Note: the PDK is modified. The flow below ran on ASAP7 with modified .lib files, in which the cells' delays, pin capacitances and power were randomly rescaled. The results are therefore not those of the original ASAP7. The other PDK files (.lef, .gds, wire RC) are unchanged.

$ cat config.mk
export PLATFORM = asap7
export DESIGN_NAME = key_conditioner
export DESIGN_NICKNAME = d
export VERILOG_FILES = /design/src/rtl/key_pkg.sv /design/src/rtl/key_debounce_ch.sv /design/src/rtl/key_conditioner.sv
export SDC_FILE = /design/constraint.sdc
export NUM_CORES = 1
export LEC_CHECK = 0
export BUFFER_PORTS_ARGS = -buffer_cell BUFx4_ASAP7_75t_R
export CORE_ASPECT_RATIO = 0.6
export CORE_MARGIN = 3
export CORE_UTILIZATION = 45
export CORNER = WC
export CTS_CLUSTER_DIAMETER = 30
export DETAILED_ROUTE_END_ITERATION = 6
export GPL_ROUTABILITY_DRIVEN = 0
export PLACE_DENSITY = 0.62
export SLEW_MARGIN = 40
export SYNTH_ARGS = -nofsm -noshare
export SYNTH_HDL_FRONTEND = slang
export SYNTH_HIERARCHICAL = 1
export SYNTH_MINIMUM_KEEP_SIZE = 0
export SYNTH_SLANG_ARGS = --single-unit
export WC_NLDM_LIB_FILES = /design/modified/asap7sc7p5t_AO_RVT_SS_nldm_211120.lib /design/modified/asap7sc7p5t_INVBUF_RVT_SS_nldm_220122.lib /design/modified/asap7sc7p5t_OA_RVT_SS_nldm_211120.lib /design/modified/asap7sc7p5t_SIMPLE_RVT_SS_nldm_211120.lib /design/modified/asap7sc7p5t_SEQ_RVT_SS_nldm_220123.lib
$ cat constraint.sdc
# times in ps, capacitances in fF
create_clock -name clk -period 1520 [get_ports clk]
set_clock_uncertainty 5 [all_clocks]
set_input_delay 304 -clock clk [delete_from_list [all_inputs] [get_ports clk]]
set_output_delay 304 -clock clk [all_outputs]
set_load 5 [all_outputs]
$ cat src/rtl/key_pkg.sv
// key_pkg: shared state encoding and 50 MHz default timing for the key conditioner.
package key_pkg;
  typedef enum logic [1:0] {RELEASED, PRESS_PEND, HELD, REL_PEND} key_state_t;
  localparam int unsigned DEF_NUM_KEYS        = 4;
  localparam int unsigned DEF_CNT_W           = 20;
  localparam int unsigned DEF_DEBOUNCE_CYCLES = 1000000;
  localparam int unsigned DEF_REPEAT_DELAY    = 25000000;
  localparam int unsigned DEF_REPEAT_PERIOD   = 5000000;
endpackage

$ cat src/rtl/key_debounce_ch.sv
// key_debounce_ch: one key channel, synchronizer + debounce FSM + press/release pulses.
// Auto-repeat of key_press_o while held is built only when BUTTON_REPEAT_EN is defined.
module key_debounce_ch
  import key_pkg::*;
#(
  parameter int unsigned CNT_W           = DEF_CNT_W,
  parameter int unsigned DEBOUNCE_CYCLES = DEF_DEBOUNCE_CYCLES,
  parameter int unsigned REPEAT_DELAY    = DEF_REPEAT_DELAY,
  parameter int unsigned REPEAT_PERIOD   = DEF_REPEAT_PERIOD
) (
  input  logic clk,
  input  logic reset_n,
  input  logic key_n_i,
  output logic key_level_o,
  output logic key_press_o,
  output logic key_release_o
);
  if (DEBOUNCE_CYCLES < 2 || ((DEBOUNCE_CYCLES - 1) >> CNT_W) != 0) begin : g_cnt_chk
    $error("key_debounce_ch: DEBOUNCE_CYCLES must be >=2 and DEBOUNCE_CYCLES-1 must fit in CNT_W");
  end
  if (REPEAT_DELAY < 1 || REPEAT_PERIOD < 1) begin : g_rpt_chk
    $error("key_debounce_ch: REPEAT_DELAY and REPEAT_PERIOD must be >=1");
  end
  logic sync1_q, s_q;
  key_state_t state_q, state_d;
  logic [CNT_W-1:0] cnt_q, cnt_d;
  logic level_q, level_d, press_q, press_d, rel_q, rel_d, done, rpt_press;
  always_ff @(posedge clk or negedge reset_n)
    if (!reset_n) {s_q, sync1_q} <= 2'b11;
    else          {s_q, sync1_q} <= {sync1_q, key_n_i};
  assign done = cnt_q == CNT_W'(DEBOUNCE_CYCLES - 1);
  always_comb begin
    state_d = state_q;
    cnt_d   = cnt_q;
    level_d = level_q;
    press_d = 1'b0;
    rel_d   = 1'b0;
    case (state_q)
      RELEASED: if (!s_q) begin state_d = PRESS_PEND; cnt_d = '0; end
      PRESS_PEND:
        if (s_q) state_d = RELEASED;
        else if (done) begin state_d = HELD; press_d = 1'b1; level_d = 1'b1; end
        else cnt_d = cnt_q + CNT_W'(1);
      HELD: if (s_q) begin state_d = REL_PEND; cnt_d = '0; end
      REL_PEND:
        if (!s_q) state_d = HELD;
        else if (done) begin state_d = RELEASED; rel_d = 1'b1; level_d = 1'b0; end
        else cnt_d = cnt_q + CNT_W'(1);
      default: state_d = RELEASED;
    endcase
  end
`ifdef BUTTON_REPEAT_EN
  localparam int unsigned RPT_W = $clog2(REPEAT_DELAY + REPEAT_PERIOD + 1);
  logic [RPT_W-1:0] rpt_q, rpt_d;
  logic run;
  // Counts only while settled in HELD; after the first repeat it parks at REPEAT_DELAY so it never wraps.
  always_comb begin
    run       = state_q == HELD && !s_q;
    rpt_press = run && (rpt_q == RPT_W'(REPEAT_DELAY - 1) ||
                        rpt_q == RPT_W'(REPEAT_DELAY + REPEAT_PERIOD - 1));
    rpt_d     = run ? (rpt_press ? RPT_W'(REPEAT_DELAY) : rpt_q + RPT_W'(1)) :
                (state_q == HELD || state_q == REL_PEND) ? rpt_q : '0;
  end
  always_ff @(posedge clk or negedge reset_n)
    if (!reset_n) rpt_q <= '0;
    else          rpt_q <= rpt_d;
`else
  assign rpt_press = 1'b0;
`endif
  always_ff @(posedge clk or negedge reset_n)
    if (!reset_n) begin
      state_q <= RELEASED;
      cnt_q   <= '0;
      level_q <= 1'b0;
      press_q <= 1'b0;
      rel_q   <= 1'b0;
    end else begin
      state_q <= state_d;
      cnt_q   <= cnt_d;
      level_q <= level_d;
      press_q <= press_d | rpt_press;
      rel_q   <= rel_d;
    end
  assign key_level_o   = level_q;
  assign key_press_o   = press_q;
  assign key_release_o = rel_q;
endmodule

$ cat src/rtl/key_conditioner.sv
// key_conditioner: NUM_KEYS independent debounced active-low pushbuttons -> levels and strobes.
// Define BUTTON_REPEAT_EN to add auto-repeat press pulses while a key is held.
module key_conditioner
  import key_pkg::*;
#(
  parameter int unsigned NUM_KEYS        = DEF_NUM_KEYS,
  parameter int unsigned CNT_W           = DEF_CNT_W,
  parameter int unsigned DEBOUNCE_CYCLES = DEF_DEBOUNCE_CYCLES,
  parameter int unsigned REPEAT_DELAY    = DEF_REPEAT_DELAY,
  parameter int unsigned REPEAT_PERIOD   = DEF_REPEAT_PERIOD
) (
  input  logic                clk,
  input  logic                reset_n,
  input  logic [NUM_KEYS-1:0] key_n,
  output logic [NUM_KEYS-1:0] key_level,
  output logic [NUM_KEYS-1:0] key_press,
  output logic [NUM_KEYS-1:0] key_release
);
  for (genvar i = 0; i < NUM_KEYS; i++) begin : g_ch
    key_debounce_ch #(
      .CNT_W(CNT_W),
      .DEBOUNCE_CYCLES(DEBOUNCE_CYCLES),
      .REPEAT_DELAY(REPEAT_DELAY),
      .REPEAT_PERIOD(REPEAT_PERIOD)
    ) u_ch (
      .clk(clk),
      .reset_n(reset_n),
      .key_n_i(key_n[i]),
      .key_level_o(key_level[i]),
      .key_press_o(key_press[i]),
      .key_release_o(key_release[i])
    );
  end
endmodule

$ cat asap7_excerpts/config.mk
# Some lines of asap7/config.mk
# A value set with ?= is a default, which the design's own settings replace.
export DONT_USE_CELLS          = *x1p*_ASAP7* *xp*_ASAP7*
export DONT_USE_CELLS          += SDF* ICG*
export IO_PLACER_H             ?= M4
export IO_PLACER_V             ?= M5
export MIN_ROUTING_LAYER       ?= M2
export MIN_CLK_ROUTING_LAYER   ?= M4
export MAX_ROUTING_LAYER       ?= M7
$ cat asap7_excerpts/tech.lef
# Some lines of asap7/lef/asap7_tech_1x_201209.lef
LAYER M1
  TYPE ROUTING ;
  DIRECTION VERTICAL ;
  PITCH 0.036 ;
  WIDTH 0.018 ;
END M1
LAYER M2
  TYPE ROUTING ;
  DIRECTION HORIZONTAL ;
  WIDTH 0.018 ;
  PITCH 0.045 0.036 ;
END M2
LAYER M3
  TYPE ROUTING ;
  DIRECTION VERTICAL ;
  PITCH 0.036 ;
  WIDTH 0.018 ;
END M3
LAYER M4
  TYPE ROUTING ;
  DIRECTION HORIZONTAL ;
  PITCH 0.048 ;
  WIDTH 0.024 ;
END M4
LAYER M5
  TYPE ROUTING ;
  DIRECTION VERTICAL ;
  PITCH 0.048 ;
  WIDTH 0.024 ;
END M5
LAYER M6
  TYPE ROUTING ;
  DIRECTION HORIZONTAL ;
  PITCH 0.064 ;
  WIDTH 0.032 ;
END M6
LAYER M7
  TYPE ROUTING ;
  DIRECTION VERTICAL ;
  PITCH 0.064 ;
  WIDTH 0.032 ;
  TYPE ROUTING ;
  DIRECTION VERTICAL ;
END M7
# Some lines of asap7/lef/asap7sc7p5t_28_R_1x_220121a.lef
SITE asap7sc7p5t
  CLASS CORE ;
  SIZE 0.054 BY 0.270 ;
END asap7sc7p5t
$ cat asap7_excerpts/setRC.tcl
# Some lines of asap7/setRC.tcl
# Resistance in kohm and capacitance in fF, per um of wire. Final timing uses extracted values instead.
set_layer_rc -layer M2 -resistance 4.62311E-02 -capacitance 1.84542E-01
set_layer_rc -layer M3 -resistance 3.63251E-02 -capacitance 1.53955E-01
set_layer_rc -layer M4 -resistance 2.03083E-02 -capacitance 1.89434E-01
set_layer_rc -layer M5 -resistance 1.93005E-02 -capacitance 1.71593E-01
set_layer_rc -layer M6 -resistance 1.18619E-02 -capacitance 1.76146E-01
set_layer_rc -layer M7 -resistance 1.25311E-02 -capacitance 1.47030E-01
set_wire_rc -signal -resistance 3.23151E-02 -capacitance 1.73323E-01
set_wire_rc -clock -resistance 5.13971E-02 -capacitance 1.44549E-01
$ cat asap7_excerpts/modified/cells.lib
/* Modified .lib (not the original ASAP7 values) */
/* Excerpt of the modified library that the flow read. Cells: for some kinds of gate, the type with
   the most instances after synthesis of run 1. It also covers part of the worst setup path after
   synthesis of run 1. Delay tables are given for some arcs of that path, cut to the rows and
   columns near its slews and loads. Of an arc's conditions, only those that set its delay on the
   path are kept. Further tables are examples, with their first few index points only. Units and
   nominal conditions, the same in each file, are given once. Other cells, attributes and tables are
   omitted. */
/* /design/modified/asap7sc7p5t_AO_RVT_SS_nldm_211120.lib (modified) */
library (asap7sc7p5t_AO_RVT_SS_nldm_211120) {
  delay_model : table_lookup;
  capacitive_load_unit (1,ff);
  leakage_power_unit : "1pW";
  time_unit : "1ps";
  voltage_unit : "1V";
  input_threshold_pct_fall : 50;
  input_threshold_pct_rise : 50;
  nom_voltage : 0.63;
  output_threshold_pct_fall : 50;
  output_threshold_pct_rise : 50;
  slew_lower_threshold_pct_fall : 10;
  slew_lower_threshold_pct_rise : 10;
  slew_upper_threshold_pct_fall : 90;
  slew_upper_threshold_pct_rise : 90;
  lu_table_template (delay_template_7x7_x1) {
    variable_1 : input_net_transition;
    variable_2 : total_output_net_capacitance;
  }
  cell (AO21x1_ASAP7_75t_R) {
    area : 0.08748;
    leakage_power () {
      value : 1499.84;
    }
    pin (Y) {
      direction : output;
      function : "(A1 * A2) + (B)";
    }
    pin (A1) {
      direction : input;
      capacitance : 0.45791;
      rise_capacitance : 0.45791;
      fall_capacitance : 0.451283;
    }
    pin (A2) {
      direction : input;
      capacitance : 0.470144;
      rise_capacitance : 0.469932;
      fall_capacitance : 0.470144;
    }
    pin (B) {
      direction : input;
      capacitance : 0.470935;
      rise_capacitance : 0.467553;
      fall_capacitance : 0.470935;
    }
  }
  cell (AO31x2_ASAP7_75t_R) {
    area : 0.23328;
    pin (Y) {
      direction : output;
      function : "(A1 * A2 * A3) + (B)";
      timing () {
        related_pin : "A2";
        timing_sense : positive_unate;
        timing_type : combinational;
        cell_rise (delay_template_7x7_x1) {
          index_1 ("20, 40, 80");
          index_2 ("1.44, 2.88");
          values ( \
            "44.4031, 51.9142", \
            "50.605, 58.1177", \
            "60.4712, 68.2705" \
          );
        }
      }
    }
    pin (A1) {
      direction : input;
      capacitance : 0.912116;
      rise_capacitance : 0.904445;
      fall_capacitance : 0.912116;
    }
    pin (A2) {
      direction : input;
      capacitance : 0.847468;
      rise_capacitance : 0.847468;
      fall_capacitance : 0.845381;
    }
    pin (A3) {
      direction : input;
      capacitance : 0.839165;
      rise_capacitance : 0.839165;
      fall_capacitance : 0.835049;
    }
    pin (B) {
      direction : input;
      capacitance : 0.764706;
      rise_capacitance : 0.764706;
      fall_capacitance : 0.764332;
    }
  }
}
/* /design/modified/asap7sc7p5t_INVBUF_RVT_SS_nldm_220122.lib (modified) */
library (asap7sc7p5t_INVBUF_RVT_SS_nldm_211120) {
  lu_table_template (delay_template_7x7_x1) {
    variable_1 : input_net_transition;
    variable_2 : total_output_net_capacitance;
  }
  cell (BUFx2_ASAP7_75t_R) {
    area : 0.0729;
    leakage_power () {
      value : 1188.12;
    }
    pin (Y) {
      direction : output;
      function : "A";
      timing () {
        related_pin : "A";
        timing_sense : positive_unate;
        timing_type : combinational;
        cell_rise (delay_template_7x7_x1) {
          index_1 ("20, 40");
          index_2 ("2.88, 5.76, 11.52, 23.04");
          values ( \
            "45.0181, 57.3951, 81.3184, 128.68", \
            "53.7548, 66.1432, 89.9592, 137.332" \
          );
        }
      }
    }
    pin (A) {
      direction : input;
      capacitance : 0.460915;
      rise_capacitance : 0.460915;
      fall_capacitance : 0.460801;
    }
  }
  cell (INVx1_ASAP7_75t_R) {
    area : 0.04374;
    leakage_power () {
      value : 650.585;
    }
    pin (Y) {
      direction : output;
      function : "!A";
      timing () {
        related_pin : "A";
        timing_sense : negative_unate;
        timing_type : combinational;
        cell_rise (delay_template_7x7_x1) {
          index_1 ("5, 10, 20");
          index_2 ("0.72, 1.44");
          values ( \
            "9.43923, 13.8921", \
            "11.1202, 15.6038", \
            "14.4495, 19.0274" \
          );
        }
      }
    }
    pin (A) {
      direction : input;
      capacitance : 0.503526;
      rise_capacitance : 0.503526;
      fall_capacitance : 0.502957;
    }
  }
}
/* /design/modified/asap7sc7p5t_OA_RVT_SS_nldm_211120.lib (modified) */
library (asap7sc7p5t_OA_RVT_SS_nldm_211120) {
  lu_table_template (delay_template_7x7_x1) {
    variable_1 : input_net_transition;
    variable_2 : total_output_net_capacitance;
  }
  power_lut_template (power_template_7x7_x1) {
    variable_1 : input_transition_time;
    variable_2 : total_output_net_capacitance;
  }
  cell (OA21x2_ASAP7_75t_R) {
    area : 0.10206;
    pin (Y) {
      direction : output;
      function : "(A1 * B) + (A2 * B)";
      timing () {
        related_pin : "B";
        timing_sense : positive_unate;
        timing_type : combinational;
        when : "(A1 * !A2)";
        cell_rise (delay_template_7x7_x1) {
          index_1 ("20, 40");
          index_2 ("1.44, 2.88, 5.76");
          values ( \
            "40.8761, 47.5969, 59.3521", \
            "46.6175, 53.3344, 65.0876" \
          );
        }
      }
    }
    pin (A1) {
      direction : input;
      capacitance : 0.466835;
      rise_capacitance : 0.462581;
      fall_capacitance : 0.466835;
    }
    pin (A2) {
      direction : input;
      capacitance : 0.494061;
      rise_capacitance : 0.494061;
      fall_capacitance : 0.493352;
    }
    pin (B) {
      direction : input;
      capacitance : 0.483763;
      rise_capacitance : 0.483763;
      fall_capacitance : 0.478248;
    }
  }
  cell (OAI21x1_ASAP7_75t_R) {
    area : 0.11664;
    leakage_power () {
      value : 1202.8;
    }
    pin (Y) {
      direction : output;
      function : "(!A1 * !A2) + (!B)";
      internal_power () {
        related_pin : "B";
        when : "(!A1 * A2)";
        rise_power (power_template_7x7_x1) {
          index_1 ("5, 10");
          index_2 ("0.72, 1.44");
          values ( \
            "0.309772, 0.313648", \
            "0.304266, 0.308134" \
          );
        }
      }
    }
    pin (A1) {
      direction : input;
      capacitance : 0.935698;
      rise_capacitance : 0.935698;
      fall_capacitance : 0.926817;
    }
    pin (A2) {
      direction : input;
      capacitance : 0.795674;
      rise_capacitance : 0.795674;
      fall_capacitance : 0.793974;
    }
    pin (B) {
      direction : input;
      capacitance : 1.06248;
      rise_capacitance : 1.06164;
      fall_capacitance : 1.06248;
    }
  }
}
/* /design/modified/asap7sc7p5t_SIMPLE_RVT_SS_nldm_211120.lib (modified) */
library (asap7sc7p5t_SIMPLE_RVT_SS_nldm_211120) {
  lu_table_template (delay_template_7x7_x1) {
    variable_1 : input_net_transition;
    variable_2 : total_output_net_capacitance;
  }
  power_lut_template (power_template_7x7_x1) {
    variable_1 : input_transition_time;
    variable_2 : total_output_net_capacitance;
  }
  cell (AND2x2_ASAP7_75t_R) {
    area : 0.08748;
    leakage_power () {
      value : 1151.81;
    }
    pin (Y) {
      direction : output;
      function : "(A * B)";
    }
    pin (A) {
      direction : input;
      capacitance : 0.420646;
      rise_capacitance : 0.420646;
      fall_capacitance : 0.410925;
    }
    pin (B) {
      direction : input;
      capacitance : 0.460965;
      rise_capacitance : 0.460495;
      fall_capacitance : 0.460965;
    }
  }
  cell (AND3x1_ASAP7_75t_R) {
    area : 0.08748;
    pin (Y) {
      direction : output;
      function : "(A * B * C)";
      timing () {
        related_pin : "A";
        timing_sense : positive_unate;
        timing_type : combinational;
        cell_rise (delay_template_7x7_x1) {
          index_1 ("40, 80, 160");
          index_2 ("0.72, 1.44");
          values ( \
            "68.8595, 78.3971", \
            "83.5442, 93.3428", \
            "104.657, 114.709" \
          );
        }
      }
    }
    pin (A) {
      direction : input;
      capacitance : 0.515748;
      rise_capacitance : 0.514223;
      fall_capacitance : 0.515748;
    }
    pin (B) {
      direction : input;
      capacitance : 0.480465;
      rise_capacitance : 0.480465;
      fall_capacitance : 0.471865;
    }
    pin (C) {
      direction : input;
      capacitance : 0.479722;
      rise_capacitance : 0.479722;
      fall_capacitance : 0.46946;
    }
  }
  cell (NAND2x1_ASAP7_75t_R) {
    area : 0.08748;
    leakage_power () {
      value : 744.527;
    }
    pin (Y) {
      direction : output;
      function : "(!A) + (!B)";
      timing () {
        related_pin : "A";
        timing_sense : negative_unate;
        timing_type : combinational;
        cell_rise (delay_template_7x7_x1) {
          index_1 ("5, 10");
          index_2 ("0.72, 1.44");
          values ( \
            "21.5876, 28.4327", \
            "23.9588, 30.8627" \
          );
        }
      }
    }
    pin (A) {
      direction : input;
      capacitance : 0.73067;
      rise_capacitance : 0.73067;
      fall_capacitance : 0.705012;
    }
    pin (B) {
      direction : input;
      capacitance : 0.730311;
      rise_capacitance : 0.730238;
      fall_capacitance : 0.730311;
    }
  }
  cell (NOR2x1_ASAP7_75t_R) {
    area : 0.08748;
    leakage_power () {
      value : 649.214;
    }
    pin (Y) {
      direction : output;
      function : "(!A * !B)";
      timing () {
        related_pin : "A";
        timing_sense : negative_unate;
        timing_type : combinational;
        cell_rise (delay_template_7x7_x1) {
          index_1 ("5, 10");
          index_2 ("0.72, 1.44");
          values ( \
            "11.7135, 15.6196", \
            "13.0845, 17.0196" \
          );
        }
      }
    }
    pin (A) {
      direction : input;
      capacitance : 0.883793;
      rise_capacitance : 0.858306;
      fall_capacitance : 0.883793;
    }
    pin (B) {
      direction : input;
      capacitance : 0.898315;
      rise_capacitance : 0.898315;
      fall_capacitance : 0.896695;
    }
  }
  cell (OR3x1_ASAP7_75t_R) {
    area : 0.08748;
    leakage_power () {
      value : 901.305;
    }
    pin (Y) {
      direction : output;
      function : "(A) + (B) + (C)";
      timing () {
        related_pin : "A";
        timing_sense : positive_unate;
        timing_type : combinational;
        cell_rise (delay_template_7x7_x1) {
          index_1 ("5, 10");
          index_2 ("0.72, 1.44");
          values ( \
            "17.9032, 22.4388", \
            "19.5263, 24.0841" \
          );
        }
      }
      internal_power () {
        related_pin : "C";
        rise_power (power_template_7x7_x1) {
          index_1 ("5, 10");
          index_2 ("0.72, 1.44");
          values ( \
            "0.0944976, 0.097887", \
            "0.0926088, 0.0959993" \
          );
        }
      }
    }
    pin (A) {
      direction : input;
      capacitance : 0.609589;
      rise_capacitance : 0.609589;
      fall_capacitance : 0.608767;
    }
    pin (B) {
      direction : input;
      capacitance : 0.567102;
      rise_capacitance : 0.559783;
      fall_capacitance : 0.567102;
    }
    pin (C) {
      direction : input;
      capacitance : 0.567681;
      rise_capacitance : 0.557764;
      fall_capacitance : 0.567681;
    }
  }
  cell (TIEHIx1_ASAP7_75t_R) {
    area : 0.04374;
    leakage_power () {
      value : 0.56426;
    }
    pin (H) {
      direction : output;
      function : "1";
    }
  }
  cell (XOR2x2_ASAP7_75t_R) {
    area : 0.16038;
    leakage_power () {
      value : 3028.21;
    }
    pin (Y) {
      direction : output;
      function : "(A * !B) + (!A * B)";
      timing () {
        related_pin : "A";
        timing_sense : positive_unate;
        timing_type : combinational;
        when : "!B";
        cell_rise (delay_template_7x7_x1) {
          index_1 ("5, 10");
          index_2 ("1.44, 2.88, 5.76");
          values ( \
            "50.2147, 59.4961, 75.4879", \
            "52.4289, 61.6905, 77.671" \
          );
        }
      }
    }
    pin (A) {
      direction : input;
      capacitance : 0.703222;
      rise_capacitance : 0.650311;
      fall_capacitance : 0.703222;
    }
    pin (B) {
      direction : input;
      capacitance : 0.747959;
      rise_capacitance : 0.747959;
      fall_capacitance : 0.741316;
    }
  }
}
/* /design/modified/asap7sc7p5t_SEQ_RVT_SS_nldm_220123.lib (modified) */
library (asap7sc7p5t_SEQ_RVT_SS_nldm_220123) {
  lu_table_template (delay_template_7x7) {
    variable_1 : input_net_transition;
    variable_2 : total_output_net_capacitance;
  }
  power_lut_template (passive_power_template_7x1) {
    variable_1 : input_transition_time;
  }
  cell (DFFASRHQNx1_ASAP7_75t_R) {
    area : 0.37908;
    leakage_power () {
      value : 3603.95;
    }
    pin (QN) {
      direction : output;
      function : "IQN";
      timing () {
        related_pin : "CLK";
        timing_sense : non_unate;
        timing_type : rising_edge;
        cell_rise (delay_template_7x7) {
          index_1 ("5, 10");
          index_2 ("2.88, 5.76, 11.52");
          values ( \
            "108.667, 133.66, 177.108", \
            "110.742, 135.734, 179.185" \
          );
        }
      }
    }
    pin (CLK) {
      direction : input;
      capacitance : 0.48172;
      rise_capacitance : 0.48172;
      fall_capacitance : 0.48107;
      internal_power () {
        when : "(!D * !RESETN * !SETN * !QN)";
        rise_power (passive_power_template_7x1) {
          index_1 ("5, 10, 20");
          values ( \
            "0.157078, 0.155915, 0.154072" \
          );
        }
      }
    }
    pin (D) {
      direction : input;
      capacitance : 0.58587;
      rise_capacitance : 0.58587;
      fall_capacitance : 0.579079;
    }
    pin (RESETN) {
      direction : input;
      capacitance : 0.781468;
      rise_capacitance : 0.781468;
      fall_capacitance : 0.778183;
    }
    pin (SETN) {
      direction : input;
      capacitance : 1.13932;
      rise_capacitance : 1.13932;
      fall_capacitance : 1.13875;
    }
    ff (IQN,IQNN) {
      clear : "!SETN";
      clocked_on : "CLK";
      next_state : "!D";
      preset : "!RESETN";
    }
  }
}
Results with the modified .lib:
* Use of the excerpt's cells after synthesis of run 1
** Cells by type
- DFFASRHQNx1 :: number 108, area of all instances 40.941 um^2
- INVx1 :: number 93, area of all instances 4.068 um^2
- OR3x1 :: number 49, area of all instances 4.287 um^2
- NOR2x1 :: number 39, area of all instances 3.412 um^2
- OAI21x1 :: number 37, area of all instances 4.316 um^2
- OA21x2 :: number 37, area of all instances 3.776 um^2
- AO21x1 :: number 24, area of all instances 2.100 um^2
- AND2x2 :: number 21, area of all instances 1.837 um^2
- BUFx2 :: number 17, area of all instances 1.239 um^2
- NAND2x1 :: number 14, area of all instances 1.225 um^2
- AND3x1 :: number 13, area of all instances 1.137 um^2
- AO31x2 :: number 8, area of all instances 1.866 um^2
- XOR2x2 :: number 4, area of all instances 0.642 um^2
- TIEHIx1 :: number 4, area of all instances 0.175 um^2
- other types (29) :: number 214, area of all instances 25.792 um^2
- total :: number 682, area of all instances 96.811 um^2

* Worst setup path after synthesis of run 1, arc by arc
OpenSTA, ideal clock, no wires.
** Launch
- Path kind :: register to register
- Launch clock arrival :: 0.0 ps
** Arcs
- DFFASRHQNx1 :: arc CLK to QN, transitions rise to rise, input slew 0.0 ps, load capacitance 4.13 fF, arc delay 117.4 ps, arrival at the output 117.4 ps
- AND3x1 :: arc A to Y, transitions rise to rise, input slew 88.4 ps, load capacitance 0.82 fF, arc delay 87.1 ps, arrival at the output 204.5 ps
- AND5x2 :: arc E to Y, transitions rise to rise, input slew 38.4 ps, load capacitance 2.17 fF, arc delay 110.9 ps, arrival at the output 315.4 ps
- AO31x2 :: arc A2 to Y, transitions rise to rise, input slew 50.1 ps, load capacitance 2.63 fF, arc delay 59.4 ps, arrival at the output 374.8 ps
- BUFx2 :: arc A to Y, transitions rise to rise, input slew 37.7 ps, load capacitance 6.14 fF, arc delay 66.7 ps, arrival at the output 441.5 ps
- AO21x1 :: arc B to Y, transitions rise to rise, input slew 62.8 ps, load capacitance 0.48 fF, arc delay 43.6 ps, arrival at the output 485.1 ps
- OA21x2 :: arc B to Y, transitions rise to rise, input slew 20.1 ps, load capacitance 0.59 fF, arc delay 36.9 ps, arrival at the output 522.0 ps
** At the end point
- Data arrival time :: 522.0 ps
- Required time :: 1476.0 ps
- Setup slack :: 954.0 ps

Results with the modified .lib:
==> results of run 1 <==
critical path: stages, from the launching register on:
cell and delay (ps):
DFFASRHQNx1 110, INVx1 23, BUFx4 59
routing by layer:
layer,vias up,routed length [um]
M1,2492,-
M2,3822,768
M3,370,878
M4,26,158
M5,0,23
M6,0,0
M7,-,0
cell usage in the layout, fill, tap and decap left out, types with 22 or more instances in the layout:
cell type / count
TIEHIx1: 108
OAI21x1: 37
OR4x1: 41
OR3x1: 49
OR2x2: 22
INVx1: 93
AO21x1: 24
AOI21x1: 22
DFFASRHQNx1: 108
BUFx4: 25
OA21x2: 37
NOR2x1: 39
worst max path at each step:
stage	from	to	slack, ps	cells past startpoint
floorplan	g_ch[3].u_ch/cnt_q[12]	g_ch[3].u_ch/cnt_q[10]	954	6
global placement	g_ch[3].u_ch/cnt_q[13]	g_ch[3].u_ch/cnt_q[18]	913	6
detailed placement	g_ch[3].u_ch/cnt_q[13]	g_ch[3].u_ch/cnt_q[15]	906	6
CTS	g_ch[3].u_ch/key_release_o	key_release[3]	875	2
global route	g_ch[3].u_ch/key_level_o	key_level[3]	863	2
finish	g_ch[3].u_ch/key_level_o	key_level[3]	885	2
flip-flops by register name (all words and copies together) (netlist names):
| register | count |
|---|---|
| g_ch.u_ch/cnt_q | 80 |
| g_ch.u_ch/s_q | 4 |
| g_ch.u_ch/key_level_o | 4 |
| g_ch.u_ch/sync1_q | 4 |
| g_ch.u_ch/state_q | 8 |
| g_ch.u_ch/key_release_o | 4 |
| g_ch.u_ch/key_press_o | 4 |
power by group:
part	switching, mW	internal, mW
Combinational	0.00848	0.00595
Clock	0.0231	0.00787
Sequential	0.00294	0.0306
Total	0.0345	0.0445
layout make-up:
cell class                      instances  area [um^2]  area share
Multi-Input combinational cell        433         47.0       0.452
Sequential cell                       108         40.9       0.394
Tie cell                              108         4.72      0.0454
Inverter                               97         4.43      0.0426
Timing Repair Buffer                   22         3.15      0.0303
Tap cell                               82         2.39      0.0230
Clock buffer                            9        0.919     0.00883
Clock inverter                          6        0.467     0.00449
cells by family (layout without fill, tap and decap cells):
kind of cell	count (synthesis)	after routing	share of synthesized area
xor+xnor	4	4	0.00663
other cells	4	108	0.00181
compound gates	156	156	0.194
buf+inv	137	134	0.0899
flops	108	108	0.423
simple gates	273	273	0.285
==> results_dict.tcl, run 1 <==
set metrics [dict create \
    worst_pin_slew_ps 175 \
    synth.top_cell.area_share 0.423 \
    io_buffers 17 \
    drt_iter0_drc 260 \
    syn_to_final_growth_pct 7.44 \
    clk-insertion-delay-late_ps 134 \
    rsz0062_at_grt "no" \
    dp_cells 848 \
    power_uw 79.8 \
    cts_setup_buffers 0 \
    initial_core_util 0.463 \
    fin_util 0.497 \
    clockBufferDepth 2 \
    clkTransAtPathRegs_ps 61 \
    final_area_um2 104 \
    busiest_layer "M2" \
    drtAntennaViolNets 0 \
    leakage_nw 769 \
    hold_viol 0 \
    placed_cell_area_um2 102 \
    r2r-start "g_ch[3].u_ch/cnt_q[13]" \
    endpoint_kind "primary output" \
    drc 0 \
    hold_end "g_ch[2].u_ch/s_q" \
    syn_avg_cell_area_um2 0.142 \
    ys_seq_area_frac 0.423 \
    fin_nets 785 \
    cp-start-kind "flip-flop" \
    fill_cells 1044 \
    cts_root_buf "BUFx4" \
    ys_async_sr_fraction 1.00 \
    arrival_ps 326 \
    synth_warnings 36 \
    crit_type "reg2out" \
    cts_resized 0 \
    reg2reg_slack_ps 895 \
    wl_um 1830 \
    power_density_nw_per_um2 767 \
    tns_ps 0 \
    worstRegToRegCells 6 \
    postCtsHoldBufs 0 \
    ys_top_cells_by_area "DFFASRHQNx1, OAI21x1, OR3x1" \
    clock_sinks 108 \
    htree_levels 3 \
    synth_common_cells "DFFASRHQNx1, INVx1, OR3x1, OR4x1, NOR2x1" \
    status "completed" \
    netlist_area_um2 96.8 \
    slew_violations 0 \
    via_count 6710 \
    hold_class "reg2reg" \
    ir_drop_mv 0.400 \
    drtPass1Iterations 3 \
    dp_worst_setup_slack_ps 906 \
    grt.m3_usage 0.0938 \
    period_share 0.418 \
    grt_pass1_vias 5884 \
    synth_most_common_cell "DFFASRHQNx1" \
    whs_path_depth 1 \
    grt_remaining_overflow 0 \
    synth_ff_type "DFFASRHQNx1" \
    core_um2 209 \
    synth_top_cell_by_area "DFFASRHQNx1" \
    ios 18 \
    rr_endpoint "g_ch[3].u_ch/cnt_q[18]" \
    cts_tree "built" \
    worstPathRequired_ps 1211 \
    die_h_um 17.4 \
    synth_seq_cells 108 \
    maxCapViolCount 0 \
    timing.final.ws_setup_ps 885 \
    fin_crit_ps 635 \
    fmaxAchievable_mhz 1570 \
    synthCells 682 \
    grt_use_total 0.0502 \
    cts-buffers-inserted 9 \
    ys_types 43 \
    wl_per_cell_um 2.11 \
    layout-drive-gt1-share 0.203 \
    fin_cells 865 \
    min_from "g_ch[2].u_ch/sync1_q" \
    via_per_inst 7.76 \
    grt_max_degree 55 \
    max_slew_margin 0.453 \
    dp_hpwl_um 1350 \
    die_w_um 24.9 \
    grt_util_m4 0.0166 \
    die-area_um2 433 \
    grt_pass1_wl_um 2930 \
    setup_violations 0 \
    grtUsagem2 0.126 \
    n_antenna_cell 0 \
    path_max_fanout 2 \
    hold_ws_ps 61.5 \
    num_rows 41 \
]
No activity file was read; power rests on OpenSTA's default activity.
==> run 2: changes to the inputs <==
--- a/config.mk
+++ b/config.mk
@@ -13,7 +13,7 @@
 export CTS_CLUSTER_DIAMETER = 30
 export DETAILED_ROUTE_END_ITERATION = 6
 export GPL_ROUTABILITY_DRIVEN = 0
-export PLACE_DENSITY = 0.62
+export PLACE_DENSITY = 0.64
 export SLEW_MARGIN = 40
 export SYNTH_ARGS = -nofsm -noshare
 export SYNTH_HDL_FRONTEND = slang
==> constraint.sdc (replaced) <==
# times in ps, capacitances in fF
create_clock -name clk -period 560 [get_ports clk]
set_clock_uncertainty 5 [all_clocks]
set_input_delay 112 -clock clk [delete_from_list [all_inputs] [get_ports clk]]
set_output_delay 112 -clock clk [all_outputs]
set_load 5 [all_outputs]
Results with the modified .lib:
==> run 2 against run 1 <==
Routed wire length is 8.4% higher. Clock power grew to 3.1 times the previous value. Global-route usage is 0.42 points higher. Hold slack worse by 45 ps. Cell count is 9.7% higher. Via count is 7.3% higher. Register-to-register slack worse by 880 ps.
==> results_dict.tcl, run 2 (synthesized netlist as in run 1, its figures left out) <==
set metrics [dict create \
    timing.final.ws_setup_ps 10.1 \
    pwr-share-comb 0.211 \
    cts_tree "built" \
    via_per_inst 7.59 \
    crit_type "reg2reg" \
    cp-start-kind "flip-flop" \
    clock_sinks 108 \
    power_density_nw_per_um2 2090 \
    cts_root_buf "BUFx4" \
    endpoint_kind "flip-flop" \
    highest_layer "M5" \
    via_count 7202 \
    seq_power_share 0.373 \
    arrival_ps 660 \
    hold_class "in2async" \
    die-area_um2 433 \
    m2_length_um 822 \
    dp_worst_setup_slack_ps 7.47 \
    ios 18 \
    dr_wl_m3_um 908 \
    grt_remaining_overflow 0 \
    power.internal_uw 129 \
    htree_levels 3 \
    slew_violations 0 \
    switchingPower_uw 104 \
    hold_viol 0 \
    clkTransAtPathRegs_ps 73 \
    drtAntennaViolNets 0 \
    num_rows 41 \
    clockBufferDepth 2 \
    largest_reg_flops 80 \
    drc 0 \
    dp_hpwl_um 1500 \
    fin_nets 868 \
    path_max_fanout 4 \
    io_buffers 17 \
    reg2reg_slack_ps 10 \
    status "completed" \
    layout-drive-gt1-share 0.284 \
    p_sw_frac 0.444 \
    n_antenna_cell 0 \
    fmaxAchievable_mhz 1820 \
    layout_common_cells "DFFASRHQNx1, TIEHIx1, INVx1" \
    clk-insertion-delay-late_ps 138 \
    setup_violations 0 \
    fin_util 0.535 \
    syn_to_final_growth_pct 15.6 \
    grt_pass1_vias 6356 \
    period_share 0.982 \
    ir_drop_mv 1.11 \
    fin_crit_ps 550 \
    leakage_nw 875 \
    regMostFlops "g_ch.u_ch/cnt_q" \
    drt_iter0_drc 183 \
    initial_core_util 0.463 \
    clockPowerShare 0.416 \
    core_um2 209 \
    drtPass1Iterations 4 \
    wl_um 1980 \
    die_w_um 24.9 \
    top_regs "g_ch.u_ch/cnt_q x80, g_ch.u_ch/state_q x8" \
    die_h_um 17.4 \
    tns_ps 0 \
    worstPathRequired_ps 670 \
    rsz0062_at_grt "yes" \
    wl_m4_um 222 \
    grt_use_total 0.0543 \
    grt_pass1_wl_um 3150 \
    maxCapViolCount 0 \
    grt_max_degree 25 \
    max_slew_margin 0.466 \
    cts-buffers-inserted 9 \
    wl_per_cell_um 2.09 \
    worst_pin_slew_ps 171 \
]
==> run 2: final cells by class <==
cell class,instances,area [um^2]
tie,108,4.72
clock inverter,7,1.40
fill,1059,97.3
sequential,108,40.9
multi-input combinational,434,47.2
clock buffer,9,0.919
tap,82,2.39
timing repair buffer,104,9.83
inverter,97,4.46
==> run 2: routing by layer <==
layer	vias up	track usage
M6	0	0
M3	509	0.100
M1	2662	-
M4	36	0.0187
M7	-	0
M5	0	0.00920
M2	3995	0.137
==> run 2: power by group through the flow <==
stage               registers, mW  clock network [mW]  logic, mW
finish                     0.0874              0.0974     0.0495
global route               0.0879               0.105     0.0525
CTS                        0.0874              0.0993     0.0486
detailed placement         0.0899                   0     0.0480
global placement           0.0899                   0     0.0463
floorplan                  0.0919                   0     0.0321
==> run 2: path summary, 6_finish.rpt <==
path                                        start  cells after the start                          to
max                        g_ch[1].u_ch/cnt_q[19]                      5  g_ch[1].u_ch/key_release_o
min                                       reset_n                      3       g_ch[2].u_ch/cnt_q[7]
max reg2reg                g_ch[1].u_ch/cnt_q[19]                      5  g_ch[1].u_ch/key_release_o
min reg2reg                  g_ch[3].u_ch/sync1_q                      1            g_ch[3].u_ch/s_q
max in group asynchronous                 reset_n                      4        g_ch[1].u_ch/sync1_q
min in group clk                         key_n[0]                      3        g_ch[0].u_ch/sync1_q
==> run 2: stage by stage <==
stage / hold WS, ps / power, mW / area (um^2) / instances
floorplan: 59.0 / 0.124 / 101 / 786
global route: 6.00 / 0.245 / 112 / 949
finish: 16.1 / 0.234 / 112 / 949
CTS: 1.02 / 0.235 / 111 / 941
global placement: 68.9 / 0.136 / 108 / 917
detailed placement: 69.4 / 0.138 / 108 / 919
==> run 2: timing repair <==
| action | in CTS | in global routing |
|---|---|---|
| resized for setup | 0 | 3 |
| endpoints found under the setup margin | 0 | 5 |
| hold buffers | 6 | 4 |
| endpoints found under the hold margin | 30 | 4 |
| setup buffers | 0 | 3 |
==> run 2: worst max-delay path, stage by stage, from the launching register on <==
cell         delay [ps]
DFFASRHQNx1         129
INVx1                31
AND4x1               79
AND5x1              105
AND4x2              102
AND3x2               77
